### src/rtl/stat_scheduler.sv
// Stat scheduler: decays three 6-bit stats on a prescaled tick and serves switch requests round-robin.
// Optional macro SLEEP_SENSOR_EN enables the SLEEP state driven by the presence sensor.
module stat_scheduler #(
  parameter int unsigned TICK_DIV = 50000000,
  parameter logic [5:0]  STEP     = 6'd4,
  parameter logic [5:0]  DECAY    = 6'd1,
  parameter logic [5:0]  INIT     = 6'd32
) (
  input  logic       clk,
  input  logic       rst,
  input  logic       sw1,
  input  logic       sw2,
  input  logic       sw3,
  input  logic       sensor,
  output logic [5:0] value1,
  output logic [5:0] value2,
  output logic [5:0] value3,
  output logic [2:0] grant,
  output logic [1:0] state,
  output logic       alarm
);

  localparam int unsigned PW = (TICK_DIV > 2) ? $clog2(TICK_DIV) : 1;
  localparam logic [PW-1:0] LAST = PW'(TICK_DIV - 1);

  typedef enum logic [1:0] {
    ST_IDLE  = 2'd0,
    ST_DECAY = 2'd1,
    ST_SERVE = 2'd2,
    ST_SLEEP = 2'd3
  } state_t;

  state_t         state_q, state_d;
  logic [PW-1:0]  presc_q, presc_d;
  logic           tick_q, tick_d;
  logic [2:0]     pending_q, pending_d;
  logic [2:0]     sw_q, sw_d;
  logic [1:0]     ptr_q, ptr_d;
  logic [5:0]     val_q [3];
  logic [5:0]     val_d [3];
  logic [2:0]     grant_q, grant_d;
  logic           alarm_q, alarm_d;

  logic [2:0]     rise, clr, rest;
  logic [1:0]     gidx, cand;
  logic           gfound;
  logic           sleep_req;

`ifdef SLEEP_SENSOR_EN
  assign sleep_req = sensor;
`else
  logic unused_sensor;
  assign unused_sensor = sensor;
  assign sleep_req     = 1'b0;
`endif

  function automatic logic [5:0] sat_add(input logic [5:0] a, input logic [5:0] b);
    logic [6:0] s;
    s = {1'b0, a} + {1'b0, b};
    return s[6] ? 6'd63 : s[5:0];
  endfunction

  function automatic logic [5:0] sat_sub(input logic [5:0] a, input logic [5:0] b);
    logic [6:0] s;
    s = {1'b0, a} - {1'b0, b};
    return s[6] ? 6'd0 : s[5:0];
  endfunction

  function automatic logic [1:0] rr_idx(input logic [1:0] p, input int k);
    int s;
    s = int'(p) + k;
    if (s >= 3) s = s - 3;
    return 2'(s);
  endfunction

  // Round-robin pick: scan from farthest to nearest so the nearest pending bit wins.
  always_comb begin
    gidx   = 2'd0;
    gfound = 1'b0;
    cand   = 2'd0;
    for (int k = 2; k >= 0; k--) begin
      cand = rr_idx(ptr_q, k);
      if (pending_q[cand]) begin
        gidx   = cand;
        gfound = 1'b1;
      end
    end
  end

  always_comb begin
    state_d = state_q;
    presc_d = presc_q;
    tick_d  = tick_q;
    ptr_d   = ptr_q;
    grant_d = 3'b000;
    clr     = 3'b000;
    sw_d    = {sw3, sw2, sw1};
    rise    = sw_d & ~sw_q;
    for (int k = 0; k < 3; k++) val_d[k] = val_q[k];

    case (state_q)
      ST_DECAY: begin
        for (int k = 0; k < 3; k++) val_d[k] = sat_sub(val_q[k], DECAY);
        tick_d = 1'b0;
      end
      ST_SERVE: begin
        if (gfound) begin
          clr[gidx]     = 1'b1;
          grant_d[gidx] = 1'b1;
          val_d[gidx]   = sat_add(val_q[gidx], STEP);
          ptr_d         = (gidx == 2'd2) ? 2'd0 : gidx + 2'd1;
        end
      end
      default: ;
    endcase

    // A tick landing on the DECAY cycle must survive the clear to keep the period exact.
    if (state_q != ST_SLEEP) begin
      if (presc_q == LAST) begin
        presc_d = '0;
        tick_d  = 1'b1;
      end else begin
        presc_d = presc_q + 1'b1;
      end
    end

    rest      = pending_q & ~clr;
    pending_d = rest | rise;

    case (state_q)
      ST_IDLE: begin
        if (sleep_req)              state_d = ST_SLEEP;
        else if (tick_q)            state_d = ST_DECAY;
        else if (pending_q != 3'b0) state_d = ST_SERVE;
      end
      ST_DECAY: begin
        if (sleep_req)              state_d = ST_SLEEP;
        else if (tick_d)            state_d = ST_DECAY;
        else if (pending_q != 3'b0) state_d = ST_SERVE;
        else                        state_d = ST_IDLE;
      end
      ST_SERVE: begin
        if (sleep_req)         state_d = ST_SLEEP;
        else if (tick_q)       state_d = ST_DECAY;
        else if (rest != 3'b0) state_d = ST_SERVE;
        else                   state_d = ST_IDLE;
      end
      default: begin
        if (!sleep_req) state_d = ST_IDLE;
      end
    endcase

    alarm_d = (val_d[0] == 6'd0) || (val_d[1] == 6'd0) || (val_d[2] == 6'd0);
  end

  always_ff @(posedge clk) begin
    if (rst) begin
      state_q   <= ST_IDLE;
      presc_q   <= '0;
      tick_q    <= 1'b0;
      pending_q <= 3'b000;
      sw_q      <= 3'b000;
      ptr_q     <= 2'd0;
      grant_q   <= 3'b000;
      alarm_q   <= 1'b0;
      for (int k = 0; k < 3; k++) val_q[k] <= INIT;
    end else begin
      state_q   <= state_d;
      presc_q   <= presc_d;
      tick_q    <= tick_d;
      pending_q <= pending_d;
      sw_q      <= sw_d;
      ptr_q     <= ptr_d;
      grant_q   <= grant_d;
      alarm_q   <= alarm_d;
      for (int k = 0; k < 3; k++) val_q[k] <= val_d[k];
    end
  end

  assign value1 = val_q[0];
  assign value2 = val_q[1];
  assign value3 = val_q[2];
  assign grant  = grant_q;
  assign state  = state_q;
  assign alarm  = alarm_q;

endmodule

### config.mk
export PLATFORM = asap7
export DESIGN_NAME = stat_scheduler
export DESIGN_NICKNAME = d
export VERILOG_FILES = /design/src/rtl/stat_scheduler.sv
export SDC_FILE = /design/constraint.sdc
export NUM_CORES = 1
export LEC_CHECK = 0
export BUFFER_PORTS_ARGS = -buffer_cell BUFx2_ASAP7_75t_R
export CAP_MARGIN = 0
export CORE_AREA = 2 2 11.4 11.6
export CORNER = WC
export CTS_BUF_LIST = BUFx8_ASAP7_75t_R
export CTS_CLUSTER_SIZE = 25
export DETAILED_ROUTE_END_ITERATION = 10
export DIE_AREA = 0 0 13.4 13.6
export GPL_TIMING_DRIVEN = 0
export PLACE_DENSITY = 0.71
export SLEW_MARGIN = 20
export SYNTH_ARGS = -nofsm -noshare
export SYNTH_HDL_FRONTEND = slang
export SYNTH_SLANG_ARGS = --single-unit
export TNS_END_PERCENT = 100
### constraint.sdc
# times in ps, capacitances in fF
create_clock -name clk -period 860 [get_ports clk]
set_input_delay 0 -clock clk [delete_from_list [all_inputs] [get_ports clk]]
set_output_delay 0 -clock clk [all_outputs]
set_load 5 [all_outputs]
==> flow_metrics.env, run 1 <==
export IMPL_status="complete, no violations"
export IMPL_num_rows=34
export IMPL_clockBufferDepth=2
export IMPL_drive_gt1_share_pct=33.9
export IMPL_ctsHtreeMaxLevel=3
export IMPL_place_congestion=0.585
export IMPL_insertion_delay_ps=75
export IMPL_synth_area_sq_um=46.7
export IMPL_area_growth_pct=14.7
export IMPL_first_pass_iters=4
export IMPL_syn_inst=373
export IMPL_ys_ff_latch=59
export IMPL_wl_m4_um=106
export IMPL_ys_types=35
export IMPL_worst_pin_slew_ps=187
export IMPL_grt_pass1_wl_um=1550
export IMPL_cts_resized=0
export IMPL_start_util_pct=54.5
export IMPL_critPathLaunchType="flop"
export IMPL_avgSynthCellArea_sq_um=0.125
export IMPL_grt_max_degree=11
export IMPL_io_buffers=28
export IMPL_coreArea_sq_um=85.8
export IMPL_die_w_um=13.4
export IMPL_drtIter0Drc=105
export IMPL_cts_sinks=59
export IMPL_wl_m3_um=438
export IMPL_vias_per_cell=7.19
export IMPL_ys_seq_area_share_pct=36.8
export IMPL_crit_chain="OR5x1 -> OR4x1 -> OR4x1 -> OR3x1 -> OR5x1 -> BUFx3 -> OR5x1 -> OR3x1 -> XNOR2x1 -> AND2x2"
export IMPL_slowest_stage="DFFHQNx1"
export IMPL_finalWorstSetupSlack_ps=130
export IMPL_drc_errors=0
export IMPL_nNetsFinal=426
export IMPL_tns_ps=0
export IMPL_slew_violations=0
export IMPL_final_cells=493
export IMPL_num_io_pins=30
export IMPL_post_cts_setup_buffers=0
export IMPL_ir_drop_v=0.000990
export IMPL_timing_hold_worst_class="primary input to flop"
export IMPL_end_kind="flop"
export IMPL_cts_tree="done"
export IMPL_antenna_cells=0
export IMPL_die_area_sq_um=182
export IMPL_rsz0062_at_grt="false"
export IMPL_fp_dieH_um=13.6
export IMPL_hold_violations=0
export IMPL_timing_final_crit_share_pct=84.9
export IMPL_clock_skew_ps=4.58
export IMPL_hpwlAfterDp_um=718
export IMPL_leakage_nw=708
export IMPL_synthFlopType="DFFHQNx1"
export IMPL_arrival_ps=803
export IMPL_grt_ovfl_total=0
export IMPL_critPathKind="flop to flop"
export IMPL_yosys_warnings=2
export IMPL_relSlewSlack_pct=41.6
export IMPL_path_common_cell="OR5x1"
export IMPL_period_needed_ps=730
export IMPL_pre_cts_ws_ps=126
export IMPL_clockRootBuffer="BUFx8"
export IMPL_ant_nets=0
export IMPL_syn_nets=379
export IMPL_grt_pass1_vias=3223
export IMPL_power_density_nw_per_um2=2870
export IMPL_setup_violations=0
export IMPL_crit_required_ps=933
export IMPL_dp_cells=469
export IMPL_max_clock_freq_mhz=1370
export IMPL_grt_usage_pct=6.48
export IMPL_clk_pin_slew_ps=22
export IMPL_cp_slowest_stage_delay_ps=98
export IMPL_avgRoutedWirePerCell_um=1.97
export IMPL_wl_um=970
export IMPL_maxCapViolations=0
export IMPL_whs_ps=9.71
export IMPL_ctsHoldBuffers=8
export IMPL_m2_length_um=399
export IMPL_numCtsBuffers=9
export IMPL_cp_max_fo=7
export IMPL_async_reset_ff_share_pct=0
export IMPL_vias=3543
[registers in the layout, summed over array words and instances (netlist names)]
| name | cells |
|---|---|
| alarm | 1 |
| sw_q | 3 |
| grant | 3 |
| ptr_q | 2 |
| pending_q | 3 |
| val_q | 18 |
| tick_q | 1 |
| state | 2 |
| presc_q | 26 |
[cells in the mapped netlist, drive strengths merged, types with 3 or more instances]
cell	number	share of area [%]
OR4	12	2.6
AOI21	5	1.2
NOR2	22	4.1
AND3	39	7.3
AO21	21	3.9
INV	40	3.7
BUF	13	2.1
AND4	7	1.5
AND2	23	4.3
AO32	4	1.0
OAI21	6	1.5
OR2	9	1.7
XOR2	8	2.7
OR3	24	4.5
AND5	3	0.75
OR5	4	1.0
AO221	3	0.94
OA21	16	3.5
AO222	3	1.1
NAND2	24	4.5
DFFHQN	59	37
OA222	4	1.5
OA211	11	2.7
[cells by family after synthesis]
group                    Yosys count  share of synthesized area, %
AND/OR/NAND/NOR                  169                          33.0
adder cells (fa/ha/maj)            1                         0.281
AO/OA/AOI/OAI                     81                          20.6
XOR/XNOR                          10                          3.47
flip-flops                        59                          36.8
buffers and inverters             53                          5.81
[routing by layer]
layer  part of all wire (%)  vias up  global-route usage, %
M6                        0        0                      0
M4                       11       31                   2.02
M5                      2.7        0                   1.87
M1                        -     1422                      -
M2                       41     1877                   15.5
M7                        0        -                      0
M3                       45      213                   12.1
[stage by stage]
step           utilization (%)  instance area [sq um]  power [W]
6_report                  62.5                   53.6   0.000154
5_1_grt                   62.5                   53.6   0.000157
4_1_cts                   62.5                   53.6   0.000154
3_5_place_dp              59.1                   50.7  0.0000946
3_3_place_gp              59.1                   50.7  0.0000945
2_1_floorplan                -                   46.7  0.0000904
[where the power goes]
part           internal [W]  leakage [nW]  switching (W)
sequential        0.0000668           155     0.00000193
clock             0.0000353          40.9      0.0000249
combinational     0.0000102           512      0.0000136
total              0.000112           708      0.0000404
[worst max-delay path: cells and delay by family, from the launching register on]
kind                      cells  cell delay, ps
DFF                           1              98
and+or+nand+nor               8             555
buffers and inverters         1              39
xor gates and xnor gates      1              34
[cell type report]
type	instances	area (sq um)
fill	466	32.2
multi-input combinational	261	26.8
sequential	59	17.2
timing repair buffer	36	2.62
tap	68	1.98
clock buffer	11	1.92
inverter	40	1.75
buffer	13	0.962
clock inverter	5	0.335
[worst paths after layout]
check | startpoint | endpoint | slack, ps | cells past startpoint
setup / recovery | presc_q[4] | presc_q[25] | 130 | 10
hold / removal | sw1 | sw_q[0] | 10 | 4
hold reg to reg | presc_q[6] | presc_q[6] | 100 | 2
setup reg to reg | presc_q[4] | presc_q[25] | 130 | 10
[cell usage in the layout, fill, tap and decap left out, types with 6 or more instances in the layout]
cell / count
DFFHQNx1: 59
BUFx2: 48
INVx1: 41
AND3x1: 39
NAND2x1: 24
OR3x1: 24
AND2x2: 23
NOR2x1: 22
AO21x1: 21
OA21x2: 16
OR4x1: 12
OA211x2: 11
BUFx8: 11
OR2x2: 9
XOR2x2: 8
AND4x1: 7
OAI21x1: 6
(Power assumes the default switching activity.)
==> run 2: changes to the inputs <==
--- a/config.mk
+++ b/config.mk
@@ -5,16 +5,17 @@
 export SDC_FILE = /design/constraint.sdc
 export NUM_CORES = 1
 export LEC_CHECK = 0
+export ABC_AREA = 1
 export BUFFER_PORTS_ARGS = -buffer_cell BUFx2_ASAP7_75t_R
 export CAP_MARGIN = 0
-export CORE_AREA = 2 2 11.4 11.6
+export CORE_AREA = 2 2 12.3 12.5
 export CORNER = WC
 export CTS_BUF_LIST = BUFx8_ASAP7_75t_R
 export CTS_CLUSTER_SIZE = 25
 export DETAILED_ROUTE_END_ITERATION = 10
-export DIE_AREA = 0 0 13.4 13.6
+export DIE_AREA = 0 0 14.3 14.5
 export GPL_TIMING_DRIVEN = 0
-export PLACE_DENSITY = 0.71
+export PLACE_DENSITY = 0.74
 export SLEW_MARGIN = 20
 export SYNTH_ARGS = -nofsm -noshare
 export SYNTH_HDL_FRONTEND = slang
==> constraint.sdc (replaced) <==
# times in ps, capacitances in fF
create_clock -name clk -period 630 [get_ports clk]
set_input_delay 0 -clock clk [delete_from_list [all_inputs] [get_ports clk]]
set_output_delay 0 -clock clk [all_outputs]
set_load 5 [all_outputs]
==> flow_metrics.env, run 2 <==
export IMPL_path_buf_inv=1
export IMPL_ir_drop_v=0.00154
export IMPL_drc_errors=0
export IMPL_period_needed_ps=598
export IMPL_wl_m4_um=80
export IMPL_yosys_area_top_type_share_pct=30.5
export IMPL_status="complete, no violations"
export IMPL_ant_nets=0
export IMPL_maxCapViolations=0
export IMPL_largestRegisters="presc_q x26, val_q x18"
export IMPL_crit_required_ps=678
export IMPL_coreArea_sq_um=105
export IMPL_clockBufferDepth=2
export IMPL_total_power_w=0.000259
export IMPL_vias=4110
export IMPL_drtIter0Drc=71
export IMPL_slew_violations=0
export IMPL_cp_slowest_stage_delay_ps=113
export IMPL_ctsHtreeMaxLevel=3
export IMPL_clockRootBuffer="BUFx8"
export IMPL_start_util_pct=53.9
export IMPL_ys_types=40
export IMPL_hpwlAfterDp_um=862
export IMPL_final_cell_area_sq_um=64.0
export IMPL_m2_length_um=401
export IMPL_die_w_um=14.3
export IMPL_slowest_stage="DFFHQNx1"
export IMPL_num_io_pins=30
export IMPL_timing_hold_worst_class="primary input to flop"
export IMPL_syn_nets=484
export IMPL_grt_pass1_vias=3899
export IMPL_regMostFlops="presc_q"
export IMPL_yosys_warnings=2
export IMPL_numCtsBuffers=9
export IMPL_critPathLaunchType="flop"
export IMPL_synth_area_leaders="DFFHQNx1 30%, NOR2x1 7.7%, NAND2x1 6.2%, INVx1 5.8%, AND3x1 5.1%"
export IMPL_grt_ovfl_total=0
export IMPL_drive_gt1_share_pct=27.8
export IMPL_max_clock_freq_mhz=1670
export IMPL_avgRoutedWirePerCell_um=1.82
export IMPL_grt_max_degree=11
export IMPL_cts_sinks=59
export IMPL_place_area_sq_um=60.6
export IMPL_worst_pin_slew_ps=155
export IMPL_hold_violations=0
export IMPL_largest_reg_flops=26
export IMPL_layout_commonest_cell="INVx1"
export IMPL_leakage_nw=844
export IMPL_cts_tree="done"
export IMPL_io_buffers=27
export IMPL_nNetsFinal=534
export IMPL_power_density_nw_per_um2=4050
export IMPL_tns_ps=0
export IMPL_grt_pass1_wl_um=1800
export IMPL_antenna_cells=0
export IMPL_fp_dieH_um=14.5
export IMPL_clk_pin_slew_ps=22
export IMPL_syn_inst=478
export IMPL_area_growth_pct=13.3
export IMPL_end_kind="flop"
export IMPL_grt_usage_pct=6.60
export IMPL_path_common_cell="AND3x4"
export IMPL_avgSynthCellArea_sq_um=0.118
export IMPL_first_pass_iters=3
export IMPL_num_rows=38
export IMPL_relSlewSlack_pct=51.6
export IMPL_arrival_ps=646
export IMPL_async_reset_ff_share_pct=0
export IMPL_cp_max_fo=10
export IMPL_timing_final_crit_share_pct=95.0
export IMPL_die_area_sq_um=207
export IMPL_place_congestion=0.592
export IMPL_wl_um=1110
export IMPL_cp_top_family="simple AND/OR/NAND/NOR gates"
export IMPL_synth_commonest_cells="75 x INVx1, 59 x DFFHQNx1, 50 x NOR2x1"
export IMPL_insertion_delay_ps=75
export IMPL_critPathKind="flop to flop"
export IMPL_yosysTopAreaCell="DFFHQNx1"
export IMPL_mostFrequentLayoutCells="75 x INVx1, 59 x DFFHQNx1, 50 x NOR2x1"
export IMPL_ys_seq_area_share_pct=30.5
export IMPL_setup_violations=0
export IMPL_rsz0062_at_grt="false"
export IMPL_synth_most_common_cell="INVx1"
export IMPL_ys_ff_latch=59
export IMPL_finish_utilization_pct=61.1
export IMPL_cts_resized=0
export IMPL_vias_per_cell=6.75
export IMPL_synth_area_sq_um=56.5
export IMPL_wl_m3_um=597
export IMPL_clock_skew_ps=3.48
export IMPL_crit_chain="INVx2 -> AO21x1 -> NOR2x1 -> AND3x1 -> AND3x2 -> NAND2x2 -> NOR2x2 -> AND3x4 -> AND3x4 -> AOI21x1 -> AOI211x1"
export IMPL_synthFlopType="DFFHQNx1"
run 2: worst paths after layout:
check                           slack, ps  cells after the start           end  startpoint
worst max register to register         32                     11   presc_q[23]    state[1]
worst min-delay path                   10                      4       sw_q[1]         sw2
worst max-delay path                   32                     11   presc_q[23]    state[1]
worst min register to register         82                      1  pending_q[2]     sw_q[2]
run 2: stage by stage:
step | instances | hold slack, ps | worst slack [ps]
finish | 609 | 10.3 | 31.7
global route | 609 | 8.36 | 6.93
CTS | 606 | 9.69 | 23.7
detailed placement | 581 | 36.4 | 27.0
global placement | 581 | 35.3 | 28.5
floorplan | 478 | 12.1 | 58.2
run 2: power by group:
group,internal [W],switching (W)
registers,0.0000944,0.00000477
clock network,0.0000520,0.0000349
logic,0.0000277,0.0000445
total,0.000174,0.0000842
run 2: routing by layer:
| metal | up-vias | part of all wire [%] | track usage [%] |
|---|---|---|---|
| M1 | 1679 | - | - |
| M2 | 2189 | 36 | 13.4 |
| M4 | 40 | 7.2 | 1.83 |
| M3 | 202 | 54 | 14.5 |
| M6 | 0 | 0 | 0 |
| M5 | 0 | 2.9 | 2.02 |
| M7 | - | 0 | 0 |
run 2: logic make-up after synthesis:
| kind of cell | after synthesis | share of synthesized area (%) |
|---|---|---|
| buffers and inverters | 94 | 9.38 |
| DFF | 59 | 30.5 |
| AOI/OAI and AO/OA | 118 | 23.6 |
| and+or+nand+nor | 203 | 35.4 |
| xor gates and xnor gates | 4 | 1.14 |
run 2: area by class of cell:
type / instances / area (sq um)
well taps: 76 / 2.22
clock inverters: 4 / 0.277
fillers: 573 / 40.8
multi-input cells: 325 / 34.0
plain buffers: 13 / 1.57
clock buffers: 12 / 2.10
inverters: 81 / 3.72
repair buffers: 39 / 2.92
flip-flops and latches: 59 / 17.2
run 2: worst min-delay path, cell delays in order:
cell and delay [ps]:
BUFx2 23, BUFx2 26, BUFx2 26, AND2x2 30
run 2: repair_timing:
item	CTS	global route
hold endpoints to repair	14	0
endpoints found under the setup margin	0	1
hold buffers	9	0
setup buffers	0	3
==> run 3: changes to the inputs <==
--- a/config.mk
+++ b/config.mk
@@ -16,6 +16,7 @@
 export DIE_AREA = 0 0 14.3 14.5
 export GPL_TIMING_DRIVEN = 0
 export PLACE_DENSITY = 0.74
+export RECOVER_POWER = 50
 export SLEW_MARGIN = 20
 export SYNTH_ARGS = -nofsm -noshare
 export SYNTH_HDL_FRONTEND = slang
==> flow_metrics.env, run 3 (synthesis gave the netlist of run 2 again) <==
export IMPL_clk_pin_slew_ps=22
export IMPL_grt_pass1_wl_um=1800
export IMPL_regMostFlops="presc_q"
export IMPL_clockBufferDepth=2
export IMPL_vias_per_cell=6.76
export IMPL_start_util_pct=53.9
export IMPL_grt_usage_pct=6.60
export IMPL_grt_max_degree=11
export IMPL_ir_drop_v=0.00155
export IMPL_hold_violations=0
export IMPL_drtIter0Drc=56
export IMPL_coreArea_sq_um=105
export IMPL_reg2reg_slack_ps=31
export IMPL_largestRegisters="presc_q x26, val_q x18"
export IMPL_hpwlAfterDp_um=862
export IMPL_clockRootBuffer="BUFx8"
export IMPL_timing_hold_worst_class="primary input to flop"
export IMPL_nNetsFinal=534
export IMPL_reg2reg_depth=11
export IMPL_slew_violations=0
export IMPL_worst_pin_slew_ps=154
export IMPL_pre_cts_ws_ps=27.0
export IMPL_max_clock_freq_mhz=1670
export IMPL_num_rows=38
export IMPL_status="complete, no violations"
export IMPL_clock_skew_ps=3.57
export IMPL_whs_endpoint="sw_q[1]"
export IMPL_arrival_ps=647
export IMPL_leakage_nw=839
export IMPL_wl_um=1110
export IMPL_io_buffers=27
export IMPL_end_kind="flop"
export IMPL_area_growth_pct=12.9
export IMPL_cts_sinks=59
export IMPL_fp_dieH_um=14.5
export IMPL_vias=4118
export IMPL_relSlewSlack_pct=51.7
export IMPL_rsz0062_at_grt="false"
export IMPL_ctsHtreeMaxLevel=3
export IMPL_r2r_start="state[1]"
export IMPL_grt_ovfl_total=0
export IMPL_insertion_delay_ps=75
export IMPL_cp_max_fo=10
export IMPL_finalWorstSetupSlack_ps=30.9
export IMPL_grt_pass1_vias=3899
export IMPL_r2r_end="presc_q[23]"
export IMPL_first_pass_iters=3
export IMPL_crit_required_ps=678
export IMPL_numCtsBuffers=9
export IMPL_mostFrequentLayoutCells="75 x INVx1, 59 x DFFHQNx1, 51 x NOR2x1"
export IMPL_power_density_nw_per_um2=4060
export IMPL_setup_violations=0
export IMPL_antenna_cells=0
export IMPL_cts_tree="done"
export IMPL_tns_ps=0
export IMPL_maxCapViolations=0
export IMPL_whs_ps=10.8
export IMPL_worstHoldStart="sw2"
export IMPL_timing_final_crit_share_pct=95.1
export IMPL_critPathKind="flop to flop"
export IMPL_period_needed_ps=599
export IMPL_die_area_sq_um=207
export IMPL_min_path_cells=4
export IMPL_die_w_um=14.3
export IMPL_place_congestion=0.592
export IMPL_critPathLaunchType="flop"
export IMPL_num_io_pins=30
export IMPL_largest_reg_flops=26
export IMPL_drc_errors=0
export IMPL_layout_commonest_cell="INVx1"
export IMPL_drive_gt1_share_pct=27.6
export IMPL_ant_nets=0
export IMPL_avgRoutedWirePerCell_um=1.83
export IMPL_cts_resized=0
run 3: cell types whose count changed in the layout (fill, tap and decap cells not counted):
cell    delta
NOR2x2     -1
BUFx4      +1
NOR2x1     +1
BUFx6f     -1
BUFx8      -1
BUFx2      +1
run 3: final cells by class:
cell class | count | area (sq um)
Buffer | 13 | 1.50
Clock buffer | 12 | 2.10
Clock inverter | 4 | 0.277
Fill cell | 578 | 41.0
Inverter | 81 | 3.72
Multi-Input combinational cell | 325 | 33.9
Sequential cell | 59 | 17.2
Tap cell | 76 | 2.22
Timing Repair Buffer | 39 | 2.84
run 3: critical path: stages (launching register included):
cell      delay, ps
DFFHQNx1        113
INVx2            34
AO21x1           49
NOR2x1           40
AND3x1           62
AND3x2           58
NAND2x2          22
NOR2x2           39
AND3x4           60
AND3x4           47
AOI21x1          17
AOI211x1         25
run 3: layer usage:
metal / track usage (%) / vias to the layer above / wire (um)
M6: 0 / 0 / 0
M2: 13.4 / 2202 / 407
M3: 14.5 / 202 / 599
M7: 0 / - / 0
M4: 1.83 / 35 / 76
M1: - / 1679 / -
M5: 2.02 / 0 / 29
run 3: how the worst max path moves through the flow:
| stage | startpoint | endpoint | slack (ps) |
|---|---|---|---|
| finish | state[1] | presc_q[23] | 31 |
| global route | pending_q[0] | alarm | 6 |
| global placement | ptr_q[1] | alarm | 28 |
| CTS | ptr_q[1] | alarm | 24 |
| detailed placement | ptr_q[1] | alarm | 27 |
| floorplan | state[1] | presc_q[22] | 58 |
run 3: per-stage QoR:
stage	cell area (sq um)	instances	util [%]	total power [W]
6_report	63.8	609	60.9	0.000259
5_1_grt	63.8	609	60.9	0.000266
2_1_floorplan	56.5	478	-	0.000163
3_5_place_dp	60.6	581	57.9	0.000173
3_3_place_gp	60.6	581	57.9	0.000173
4_1_cts	63.7	606	60.8	0.000259
run 3: timing repair:
action / in CTS / in global routing
hold endpoints to repair: 14 / 0
hold buffers: 9 / 0
setup buffers: 0 / 3
setup endpoints to repair: 0 / 1
run 3: power by group:
| part | switching [W] | internal (W) | total, W |
|---|---|---|---|
| Combinational | 0.0000444 | 0.0000272 | 0.0000722 |
| Clock | 0.0000351 | 0.0000520 | 0.0000871 |
| Sequential | 0.00000480 | 0.0000944 | 0.0000993 |
| Total | 0.0000843 | 0.000174 | 0.000259 |
